<file path="src/rtl/pipe_arith_pkg.sv">
// Shared definitions for the pipelined arithmetic blocks.
//   MODE_ADD / MODE_SUB : encodings of the add/subtract select input
//   signed_ovf()        : two's-complement overflow from the MSB carries
package pipe_arith_pkg;

    localparam logic MODE_ADD = 1'b0;
    localparam logic MODE_SUB = 1'b1;

    // Signed overflow happens when the carry into the MSB differs from the carry out of it.
    function automatic logic signed_ovf(input logic c_msb_in, input logic c_msb_out);
        return c_msb_in ^ c_msb_out;
    endfunction

endpackage

</file>
<file path="src/rtl/addsub_seg.sv">
// Combinational W-bit ripple segment used by one pipeline stage of pipe_addsub.
//   a_seg, b_seg : operand segments (b already inverted for subtraction)
//   ci           : carry into the segment LSB
//   s_seg        : segment sum
//   co           : carry out of the segment MSB
//   c_msb_in     : carry into the segment MSB (for overflow detection)
module addsub_seg #(
    parameter int unsigned W = 8
) (
    input  logic [W-1:0] a_seg,
    input  logic [W-1:0] b_seg,
    input  logic         ci,
    output logic [W-1:0] s_seg,
    output logic         co,
    output logic         c_msb_in
);

    localparam int unsigned WE = W + 1;

    logic [W:0] total;

    // One extra bit captures the carry out of the segment.
    always_comb begin
        total = {1'b0, a_seg} + {1'b0, b_seg} + WE'(ci);
    end

    assign s_seg    = total[W-1:0];
    assign co       = total[W];
    // Sum bit = a ^ b ^ carry-in, so the carry into the MSB is recovered by XOR.
    assign c_msb_in = a_seg[W-1] ^ b_seg[W-1] ^ total[W-1];

endmodule

</file>
<file path="src/rtl/pipe_addsub.sv">
// Pipelined N-bit adder/subtractor with valid/ready handshake.
// The operands are cut into STAGES segments of SEG bits; stage k resolves
// segment k and registers its carry for stage k+1. Operand segments not yet
// consumed ride along in skew registers, finished sum segments ride along in
// deskew registers, so all N result bits leave the last stage together.
//   clk, rst            : clock, synchronous active-high reset
//   in_valid/in_ready   : operation handshake (a, b, cin, sub)
//   out_valid/out_ready : result handshake (sum, cout, ovf)
//   sub                 : 0 -> a+b+cin, 1 -> a-b (cin ignored)
//   cout                : carry out of MSB (0 = borrow when subtracting)
//   ovf                 : signed overflow
// Latency is STAGES cycles; the whole pipeline freezes while the output is
// valid and not taken.
module pipe_addsub
    import pipe_arith_pkg::*;
#(
    parameter int unsigned N      = 16,
    parameter int unsigned STAGES = 2
) (
    input  logic         clk,
    input  logic         rst,
    input  logic         in_valid,
    output logic         in_ready,
    input  logic [N-1:0] a,
    input  logic [N-1:0] b,
    input  logic         cin,
    input  logic         sub,
    output logic         out_valid,
    input  logic         out_ready,
    output logic [N-1:0] sum,
    output logic         cout,
    output logic         ovf
);

    localparam int unsigned SEG = N / STAGES;

    if (N < 2 || N > 64 || STAGES < 1 || (N % STAGES) != 0) begin : g_bad_cfg
        $error("pipe_addsub: N must be 2..64 and a multiple of STAGES");
    end

    // Every register moves together; a held output freezes the whole pipe.
    logic advance;

    assign advance  = !out_valid || out_ready;
    assign in_ready = advance;

    for (genvar k = 0; k < STAGES; k++) begin : g_stage
        localparam int unsigned KU = k;
        // Operand bits still unresolved on entry to this stage, and after it.
        localparam int unsigned IW = N - KU * SEG;
        localparam int unsigned UP = IW - SEG;

        logic [IW-1:0]          a_i;
        logic [IW-1:0]          b_i;
        logic                   ci;
        logic                   v_i;
        logic [SEG-1:0]         s_seg;
        logic                   co;
        logic [(k+1)*SEG-1:0]   s_d;
        logic [2*UP:0]          ab_d;

        // Stage output registers.
        // ab_q packs {b upper, a upper, carry}; on the last stage it is just the carry.
        logic                   v_q;
        logic [(k+1)*SEG-1:0]   s_q;
        logic [2*UP:0]          ab_q;

        if (k == 0) begin : g_head
            assign a_i = a;
            assign b_i = (sub == MODE_SUB) ? ~b : b;
            assign ci  = (sub == MODE_ADD) ? cin : 1'b1;
            assign v_i = in_valid;
            assign s_d = s_seg;
        end else begin : g_body
            assign a_i = g_stage[k-1].ab_q[IW:1];
            assign b_i = g_stage[k-1].ab_q[2*IW:IW+1];
            assign ci  = g_stage[k-1].ab_q[0];
            assign v_i = g_stage[k-1].v_q;
            assign s_d = {s_seg, g_stage[k-1].s_q};
        end

        if (k < STAGES - 1) begin : g_mid
            logic c_msb_unused;

            addsub_seg #(
                .W        (SEG)
            ) u_seg (
                .a_seg    (a_i[SEG-1:0]),
                .b_seg    (b_i[SEG-1:0]),
                .ci       (ci),
                .s_seg    (s_seg),
                .co       (co),
                .c_msb_in (c_msb_unused)
            );

            assign ab_d = {b_i[IW-1:SEG], a_i[IW-1:SEG], co};
        end else begin : g_last
            logic c_msb;

            addsub_seg #(
                .W        (SEG)
            ) u_seg (
                .a_seg    (a_i),
                .b_seg    (b_i),
                .ci       (ci),
                .s_seg    (s_seg),
                .co       (co),
                .c_msb_in (c_msb)
            );

            assign ab_d = co;

            // Overflow flag registered alongside the final stage.
            always_ff @(posedge clk) begin
                if (rst) begin
                    ovf <= 1'b0;
                end else if (advance) begin
                    ovf <= signed_ovf(c_msb, co);
                end
            end

            assign out_valid = v_q;
            assign sum       = s_q;
            assign cout      = ab_q[0];
        end

        // Stage register: valid bit, deskewed sum, skewed operands and carry.
        always_ff @(posedge clk) begin
            if (rst) begin
                v_q  <= 1'b0;
                s_q  <= '0;
                ab_q <= '0;
            end else if (advance) begin
                v_q  <= v_i;
                s_q  <= s_d;
                ab_q <= ab_d;
            end
        end
    end

endmodule

</file>
<file path="config.mk">
export PLATFORM = asap7
export DESIGN_NAME = pipe_addsub
export DESIGN_NICKNAME = d
export VERILOG_FILES = /design/src/rtl/pipe_arith_pkg.sv /design/src/rtl/addsub_seg.sv /design/src/rtl/pipe_addsub.sv
export SDC_FILE = /design/constraint.sdc
export NUM_CORES = 1
export LEC_CHECK = 0
export ABC_AREA = 1
export BUFFER_PORTS_ARGS = -buffer_cell BUFx2_ASAP7_75t_R
export CAP_MARGIN = 10
export CELL_PAD_IN_SITES_DETAIL_PLACEMENT = 1
export CELL_PAD_IN_SITES_GLOBAL_PLACEMENT = 2
export CORE_UTILIZATION = 34
export CORNER = BC
export CTS_BUF_LIST = BUFx16f_ASAP7_75t_R
export DETAILED_ROUTE_END_ITERATION = 8
export GPL_TIMING_DRIVEN = 1
export PLACE_DENSITY_LB_ADDON = 0.12
export SLEW_MARGIN = 10
export SYNTH_ARGS = -nofsm -noshare
export SYNTH_HDL_FRONTEND = slang
export SYNTH_HIERARCHICAL = 1
export SYNTH_MINIMUM_KEEP_SIZE = 0
export SYNTH_SLANG_ARGS = --single-unit
export TNS_END_PERCENT = 5
</file>
<file path="constraint.sdc">
# times in ps, capacitances in fF
create_clock -name clk -period 243 [get_ports clk]
set_input_delay 48.6 -clock clk [delete_from_list [all_inputs] [get_ports clk]]
set_output_delay 48.6 -clock clk [all_outputs]
set_load 2 [all_outputs]
</file>
==> results of run 1 <==
layout make-up:
type,instances,share of cell area [%]
tap,88,4.39
timing repair buffer,64,8.35
clock buffer,6,3.29
sequential,45,22.4
clock inverter,2,0.224
inverter,71,5.66
multi-input combinational,285,55.6
metal layers:
metal	vias to the layer above	wire, um	GRT usage [%]
M6	0	0	0
M2	1586	400	13.8
M3	81	365	10.0
M4	32	52	2.36
M5	0	29	1.87
M1	1336	-	-
M7	-	0	0
worst max path at each step:
| stage | startpoint | to | slack, ps |
|---|---|---|---|
| 5_1_grt | g_stage[0].ab_q[9] | ovf | 6 |
| 4_1_cts | g_stage[0].ab_q[9] | ovf | 18 |
| 3_3_place_gp | sub | g_stage[0].s_q[6] | 8 |
| 2_1_floorplan | sub | g_stage[0].s_q[6] | -4 |
| 6_report | g_stage[0].ab_q[9] | ovf | 21 |
| 3_5_place_dp | sub | g_stage[0].s_q[6] | 6 |
placed cells by master, fill, tap and decap left out, drive strengths merged:
master and n:
XNOR2 8, AOI21 18, OAI21 54, NAND3 4, DFFHQN 45, NOR3 2, AND2 29, OA21 5
OR2 1, INV 73, FA 4, NAND2 49, BUF 70, NOR2 74, XOR2 37
stage by stage:
| stage | power, uW | utilization (%) | worst slack, ps | std cells | setup TNS (ps) |
|---|---|---|---|---|---|
| floorplan | 666 | - | -3.68 | 415 | -3.68 |
| global placement | 721 | 39.1 | 7.60 | 553 | 0 |
| detailed placement | 722 | 39.1 | 5.58 | 553 | 0 |
| CTS | 1070 | 40.5 | 17.5 | 561 | 0 |
| global route | 1100 | 40.5 | 5.55 | 561 | 0 |
| finish | 1060 | 40.5 | 20.8 | 561 | 0 |
power by group through the flow:
| stage | clock [uW] | combinational, uW | sequential, uW |
|---|---|---|---|
| final | 349 | 370 | 342 |
| after CTS | 357 | 375 | 342 |
| after detailed placement | 0 | 374 | 349 |
| after floorplan | 0 | 319 | 347 |
| after global routing | 363 | 390 | 343 |
| after global placement | 0 | 373 | 349 |
flip-flops by register name (all words and copies together), names as in the netlist:
| register | flops |
|---|---|
| sum | 16 |
| g_stage.v_q | 1 |
| cout | 1 |
| g_stage.ab_q | 17 |
| g_stage.s_q | 8 |
| ovf | 1 |
| out_valid | 1 |
worst max-delay path: cells and delay by family, from the launching register on:
family / cells / cell delay, ps
AOI/OAI and AO/OA: 1 / 12
DFF: 1 / 35
xor gates and xnor gates: 1 / 26
adders and majority gates: 2 / 57
and+or+nand+nor: 4 / 55
buffers and inverters: 2 / 27
==> qor.csv, run 1 <==
metric,value,unit
crit_arrival,246,ps
switching_share,32.6,%
multiInputGateArea,32.5,um^2
grt_max_degree,38,
hold_path_class,in2reg,
cts_resized,0,
min_to,g_stage[0].ab_q[4],
max_slew_margin,67.4,%
routed_wl,848,um
endpoint_kind,flip-flop,
synth_cells,415,
grt_pass1_vias,3148,
cp_max_fo,3,
numCtsBuffers,5,
powerDensity,18100,mW/mm^2
fillCellCount,939,
die_width,14.2,um
worst_slew_pin_slew,104,ps
num_rows,44,
final.min_clock_period,222,ps
synth_fp_nets,457,
p_leak,0.0379,uW
rsz0062_at_grt,no,
drt-pass1-iter-count,4,
vdd_drop_max,4.93,mV
htreeDepth,2,
ant_nets,0,
regArea,13.1,um^2
cts_tree,built,
drive_gt1_share,35.7,%
hold_viol,0,
vias,3035,
crit_chain,INVx1 > FAx1 > INVx2 > FAx1 > NOR3x1 > NOR2x1 > OAI21x1 > XOR2x2 > NOR2x1 > NOR2x1,
routabilityCongestion,0.509,
clockPowerShare,32.9,%
slowest_delay,35,ps
fin_crit_sh,91.4,%
grt.overflow.total,0,
dieHeight,14.2,um
cpMostUsedCell,NOR2x1,
drtIter0Drc,26,
holdBufCountCts,0,
required,267,ps
n_antenna_cell,0,
status,completed,
setup-violations-final,0,
grt_usage,5.71,%
holdWs,29.6,ps
cts.path.max_buffers,2,
cts_sinks,45,
root_buffer,BUFx16f,
worst_setup_path_start_kind,flip-flop,
timing.rr.end,ovf,
synth_area,50.4,um^2
die-area,201,um^2
p_sw,345,uW
path_class,reg2reg,
power_frac_comb,34.9,%
grt_pass1_wl,1.45,mm
fmax,4500,MHz
slowest_stage,DFFHQNx1,
post-cts-setup-buffers,0,
dp_hpwl,683,um
ys.warnings.count,34,
hp-start,a[11],
place_area,56.4,um^2
avgSynthCellArea,0.122,um^2
drv_slew,0,
start_util,34.9,%
cap_violations,0,
timing.rr.start,g_stage[0].ab_q[9],
finClkSkew,2.37,ps
cts.clk_slew.worst_paths,10,ps
final_nets,514,
core_area,144,um^2
wl_per_cell,1.51,um
worst_r2r_path_depth,10,
port_buffers,57,
fin_area,58.5,um^2
post-route-drc-count,0,
seqPwrFrac,32.2,%
internal_power,715,uW
area_delta_synth_final,16.0,%
via_per_inst,5.41,
io_pins,58,
clock_latency,33,ps
r2r_setup_slack,21,ps
hold_depth,3,
Note: power is estimated with default switching activity, not from simulation.
==> inputs of run 2 (changes only) <==
CORE_MARGIN = 2   (was default)
==> run 2 against run 1 <==
Effect of this change: fmax down 2.4%; routed wire length grew 9.2%; die area is 30% higher; largest cell class unchanged; highest routed layer unchanged.
==> qor.csv, run 2 (synthesis results as in run 1) <==
metric,value,unit,change
die-area,262,um^2,+30%
worst_setup_path_start_kind,flip-flop,,
clockPowerShare,30.4,%,-2.5 points
clock_latency,34,ps,about the same
layout_setup_ws,15.3,ps,-5.56 ps
grt_usage,4.53,%,-1.2 points
max_slew_margin,69.9,%,+2.5 points
regMostFlops,g_stage.ab_q,,
via_per_inst,5.43,,+0.31%
cts_resized,0,,unchanged
fmax,4390,MHz,-2.4%
cts_tree,built,,
internal_power,681,uW,-4.8%
htreeDepth,2,,unchanged
holdBufCountCts,0,,unchanged
seqPwrFrac,33.4,%,+1.2 points
slowest_stage,DFFHQNx1,,
post-route-drc-count,0,,unchanged
vdd_drop_max,4.35,mV,-12%
grt_use_m4,2.21,%,-0.15 points
start_util,35.1,%,+0.16 points
dp_hpwl,732,um,+7.3%
crit_chain,INVx1 > FAx1 > INVx2 > FAx1 > NOR3x1 > NOR2x1 > OAI21x1 > XOR2x2 > NOR2x1 > NOR2x1,,
post-cts-setup-buffers,0,,unchanged
power_frac_comb,36.3,%,+1.4 points
routabilityCongestion,0.517,,+1.6%
place_ws,9.22,ps,+3.64 ps
globalRoutem2Util,10.8,%,-3.0 points
required,265,ps,-2 ps
wl_per_cell,1.65,um,+9.4%
fin_setup_tns,0,ps,unchanged
vias,3039,,+0.13%
path_buf_inv,2,,unchanged
slowest_delay,35,ps,about the same
drive_gt1_share,35.6,%,-0.14 points
path_class,reg2reg,,
hold_path_class,in2reg,,
total_power,1020,uW,-3.4%
port_buffers,57,,unchanged
ant_nets,0,,unchanged
m3_usage,7.66,%,-2.4 points
dieHeight,16.2,um,+14%
numCtsBuffers,5,,unchanged
finClkSkew,3.17,ps,+0.796 ps
powerDensity,17500,mW/mm^2,-3.3%
io_pins,58,,unchanged
drv_slew,0,,unchanged
crit_arrival,250,ps,+4 ps
die_width,16.2,um,+14%
cts_sinks,45,,unchanged
grt_pass1_wl,1.53,mm,+5.2%
cts.path.max_buffers,2,,unchanged
hold_viol,0,,unchanged
drt-pass1-iter-count,2,,-2
cap_violations,0,,unchanged
crit_family,adder cells,,
p_sw,343,uW,-0.51%
cp_max_fo,3,,unchanged
grt_pass1_vias,3059,,-2.8%
setup-violations-final,0,,unchanged
num_rows,44,,unchanged
drtIter0Drc,30,,+15%
fin_crit_sh,93.7,%,+2.3 points
p_leak,0.0378,uW,-0.29%
grt_max_degree,67,,+76%
status,completed,,
rsz0062_at_grt,no,,
final.min_clock_period,228,ps,+5.56 ps
root_buffer,BUFx16f,,
cpMostUsedCell,NOR2x1,,
switching_share,33.5,%,+0.98 points
cts.clk_slew.worst_paths,11,ps,about the same
core_area,144,um^2,-0.44%
endpoint_kind,flip-flop,,
grt.overflow.total,0,,unchanged
worst_slew_pin_slew,96.4,ps,-8.01 ps
final_nets,513,,-0.19%
largest_reg_flops,17,,unchanged
top_usage_layer,M2,,
area_delta_synth_final,15.8,%,
mostFrequentLayoutCell,NOR2x1,,
mostFrequentLayoutCells,"NOR2x1, INVx1, BUFx2",,
routed_wl,926,um,+9.2%
n_antenna_cell,0,,unchanged
==> run 2: changes by cell type in the layout (fill, tap and decap cells not counted), sizes merged <==
cell,change
BUF,-2
INV,+1
==> run 2: final cells by class <==
class | instances | area, um^2
fillers | 918 | 85.3
multi-input cells | 285 | 32.5
flip-flops and latches | 45 | 13.1
repair buffers | 63 | 5.09
inverters | 71 | 3.31
well taps | 88 | 2.57
clock buffers | 5 | 1.60
clock inverters | 3 | 0.175
==> run 2: stage by stage <==
| stage | cells | hold slack (ps) | instance area, um^2 | util [%] |
|---|---|---|---|---|
| after floorplan | 415 | 44.9 | 50.7 | - |
| after detailed placement | 552 | 46.7 | 56.6 | 39.4 |
| after CTS | 560 | 27.8 | 58.4 | 40.6 |
| after global placement | 552 | 46.6 | 56.6 | 39.4 |
| after global routing | 560 | 27.9 | 58.4 | 40.6 |
| final | 560 | 28.7 | 58.4 | 40.6 |
==> run 2: path summary, 6_finish.rpt <==
kind,from,end,slack [ps],depth (start not counted)
min,a[9],g_stage[0].ab_q[2],29,3
min reg2reg,g_stage[0].s_q[1],sum[1],46,3
max reg2reg,g_stage[0].ab_q[9],ovf,15,10
max,g_stage[0].ab_q[9],ovf,15,10
==> run 2: layer usage <==
metal	vias to the layer above	wire (um)	part of all wire, %
M1	1330	-	-
M2	1599	448	48
M3	77	379	41
M4	33	60	6.5
M5	0	38	4.1
M6	0	0	0
M7	-	0	0
==> run 2: power groups by stage <==
stage / sequential (uW) / combinational, uW / clock [uW]
2_1_floorplan: 347 / 319 / 0
3_3_place_gp: 349 / 375 / 0
3_5_place_dp: 349 / 376 / 0
4_1_cts: 343 / 377 / 316
5_1_grt: 343 / 392 / 325
6_report: 342 / 372 / 311
==> run 2: worst reg2reg max path, stage delays in order (launching register included) <==
cell	delay (ps)
DFFHQNx1	35
INVx1	14
FAx1	28
INVx2	13
FAx1	30
NOR3x1	27
NOR2x1	14
OAI21x1	13
XOR2x2	27
NOR2x1	8
NOR2x1	9
==> inputs of run 3 (changes only) <==
BUFFER_PORTS_ARGS = -buffer_cell BUFx3_ASAP7_75t_R   (was -buffer_cell BUFx2_ASAP7_75t_R)
==> run 3 against run 2 <==
Effect of this change: design area rose by 1.3%; flip-flop and latch count did not move; core utilization rose by 0.55 points; clock skew fell by 0.86 ps; sequential share of layout area fell by 0.30 points; global-route usage barely moved; die area did not move; critical endpoint unchanged; worst hold slack got worse by 0.38 ps; power rose by 1.2%.
==> qor.csv, run 3 (synthesis results as in run 1) <==
metric,value,unit,change
ant_nets,0,,unchanged
root_buffer,BUFx16f,,
post-route-drc-count,0,,unchanged
clock_latency,33,ps,about the same
grt.overflow.total,0,,unchanged
die-area,262,um^2,unchanged
vdd_drop_max,4.56,mV,+4.9%
mostFrequentLayoutCells,"NOR2x1, INVx1, BUFx3",,
m3_length,395,um,+4.2%
total_power,1040,uW,+1.2%
cap_violations,0,,unchanged
cp_max_fo,3,,unchanged
port_buffers,57,,unchanged
cts.path.max_buffers,2,,unchanged
p_leak,0.0391,uW,+3.5%
worst_setup_path_start_kind,flip-flop,,
powerDensity,17500,mW/mm^2,-0.12%
slowest_delay,35,ps,about the same
grt_pass1_vias,3130,,+2.3%
crit_arrival,249,ps,about the same
endpoint_kind,flip-flop,,
n_antenna_cell,0,,unchanged
largest_reg_flops,17,,unchanged
dp_hpwl,737,um,+0.68%
routed_wl,912,um,-1.5%
final_nets,512,,-0.19%
worst_slew_pin_slew,103,ps,+6.30 ps
grt_pass1_wl,1.52,mm,-0.39%
required,266,ps,about the same
regMostFlops,g_stage.ab_q,,
fmax,4440,MHz,+1.0%
drt-m2-wl,427,um,-4.7%
wl_per_cell,1.63,um,-1.3%
start_util,35.1,%,unchanged
hp-start,a[11],,
numCtsBuffers,5,,unchanged
die_width,16.2,um,unchanged
mostFrequentLayoutCell,NOR2x1,,
num_rows,44,,unchanged
seqPwrFrac,33.0,%,-0.4 points
rsz0062_at_grt,no,,
power_frac_comb,36.7,%,+0.4 points
core_area,144,um^2,unchanged
p_sw,344,uW,+0.26%
fin_crit_sh,92.8,%,-0.94 points
dieHeight,16.2,um,unchanged
fin_util,41.2,%,+0.55 points
hold_path_class,in2reg,,
drtIter0Drc,67,,+120%
internal_power,693,uW,+1.7%
status,completed,,
cts.clk_slew.worst_paths,10,ps,about the same
path_class,reg2reg,,
vias,3035,,-0.13%
htreeDepth,2,,unchanged
timing.rr.start,g_stage[0].ab_q[9],,
multiInputGateArea,32.5,um^2,unchanged
hold_viol,0,,unchanged
crit_chain,INVx1 > FAx1 > INVx2 > FAx1 > NOR3x1 > NOR2x1 > OAI21x1 > XOR2x2 > NOR2x1 > NOR2x1,,
drive_gt1_share,35.2,%,-0.35 points
via_per_inst,5.43,,about the same
finClkSkew,2.31,ps,-0.857 ps
worst_r2r_path_depth,10,,unchanged
setup-violations-final,0,,unchanged
switching_share,33.2,%,-0.32 points
max_slew_margin,67.9,%,-2.0 points
post-cts-setup-buffers,0,,unchanged
grt_max_degree,67,,unchanged
fillCellCount,939,,+2.3%
holdBufCountCts,0,,unchanged
cts_resized,0,,unchanged
io_pins,58,,unchanged
drv_slew,0,,unchanged
drt-pass1-iter-count,2,,unchanged
slowest_stage,DFFHQNx1,,
cts_tree,built,,
routabilityCongestion,0.513,,-0.79%
cts_sinks,45,,unchanged
area_delta_synth_final,17.4,%,
final.min_clock_period,225,ps,-2.29 ps
cpMostUsedCell,NOR2x1,,
wl_m4,55,um,-8.3%
regArea,13.1,um^2,unchanged
hold_depth,3,,unchanged
grt_usage,4.48,%,-0.049 points
startpoint,g_stage[0].ab_q[9],,
clockPowerShare,30.3,%,about the same
==> run 3: cell count changes in the layout (fill, tap and decap cells not counted), sizes merged <==
cell | previous run | this run
BUF | 68 | 67
==> run 3: layer usage <==
layer / track usage (%) / part of all wire, %
M2: 10.5 / 47
M3: 8.04 / 43
M4: 1.89 / 6.0
M5: 1.51 / 3.7
M6: 0 / 0
M7: 0 / 0
==> run 3: layout make-up <==
type	count	area share, %
multi-input cells	285	55.0
flip-flops and latches	45	22.2
repair buffers	62	9.85
inverters	71	5.59
well taps	88	4.33
clock buffers	5	2.71
clock inverters	3	0.369
==> run 3: path summary, 6_finish.rpt <==
| path | endpoint | slack, ps |
|---|---|---|
| min reg2reg | out_valid | 47 |
| max reg2reg | ovf | 18 |
| max | ovf | 18 |
| min | g_stage[0].ab_q[4] | 28 |
==> run 3: stage by stage <==
step / cells / hold WS, ps / worst slack, ps / instance area [um^2] / setup TNS, ps
after detailed placement: 551 / 46.5 / 7.46 / 57.4 / 0
after CTS: 559 / 27.3 / 14.8 / 59.2 / 0
after global placement: 551 / 45.6 / 11.2 / 57.4 / 0
final: 559 / 28.3 / 17.6 / 59.2 / 0
after global routing: 559 / 27.1 / 1.93 / 59.2 / 0
after floorplan: 415 / 44.9 / -3.68 / 50.7 / -3.68
==> run 3: power groups by stage <==
stage	Combinational (uW)	Clock, uW	Sequential, uW
final	381	314	342
after global placement	385	0	349
after floorplan	319	0	347
after global routing	401	330	344
after detailed placement	385	0	349
after CTS	386	321	343
==> run 3: worst max-delay path: cells and delay by family (launching register included) <==
| family | cells | cell delay, ps |
|---|---|---|
| adders and majority gates | 2 | 58 |
| and+or+nand+nor | 4 | 56 |
| DFF | 1 | 35 |
| buffers and inverters | 2 | 26 |
| xor gates and xnor gates | 1 | 26 |
| AOI/OAI and AO/OA | 1 | 12 |
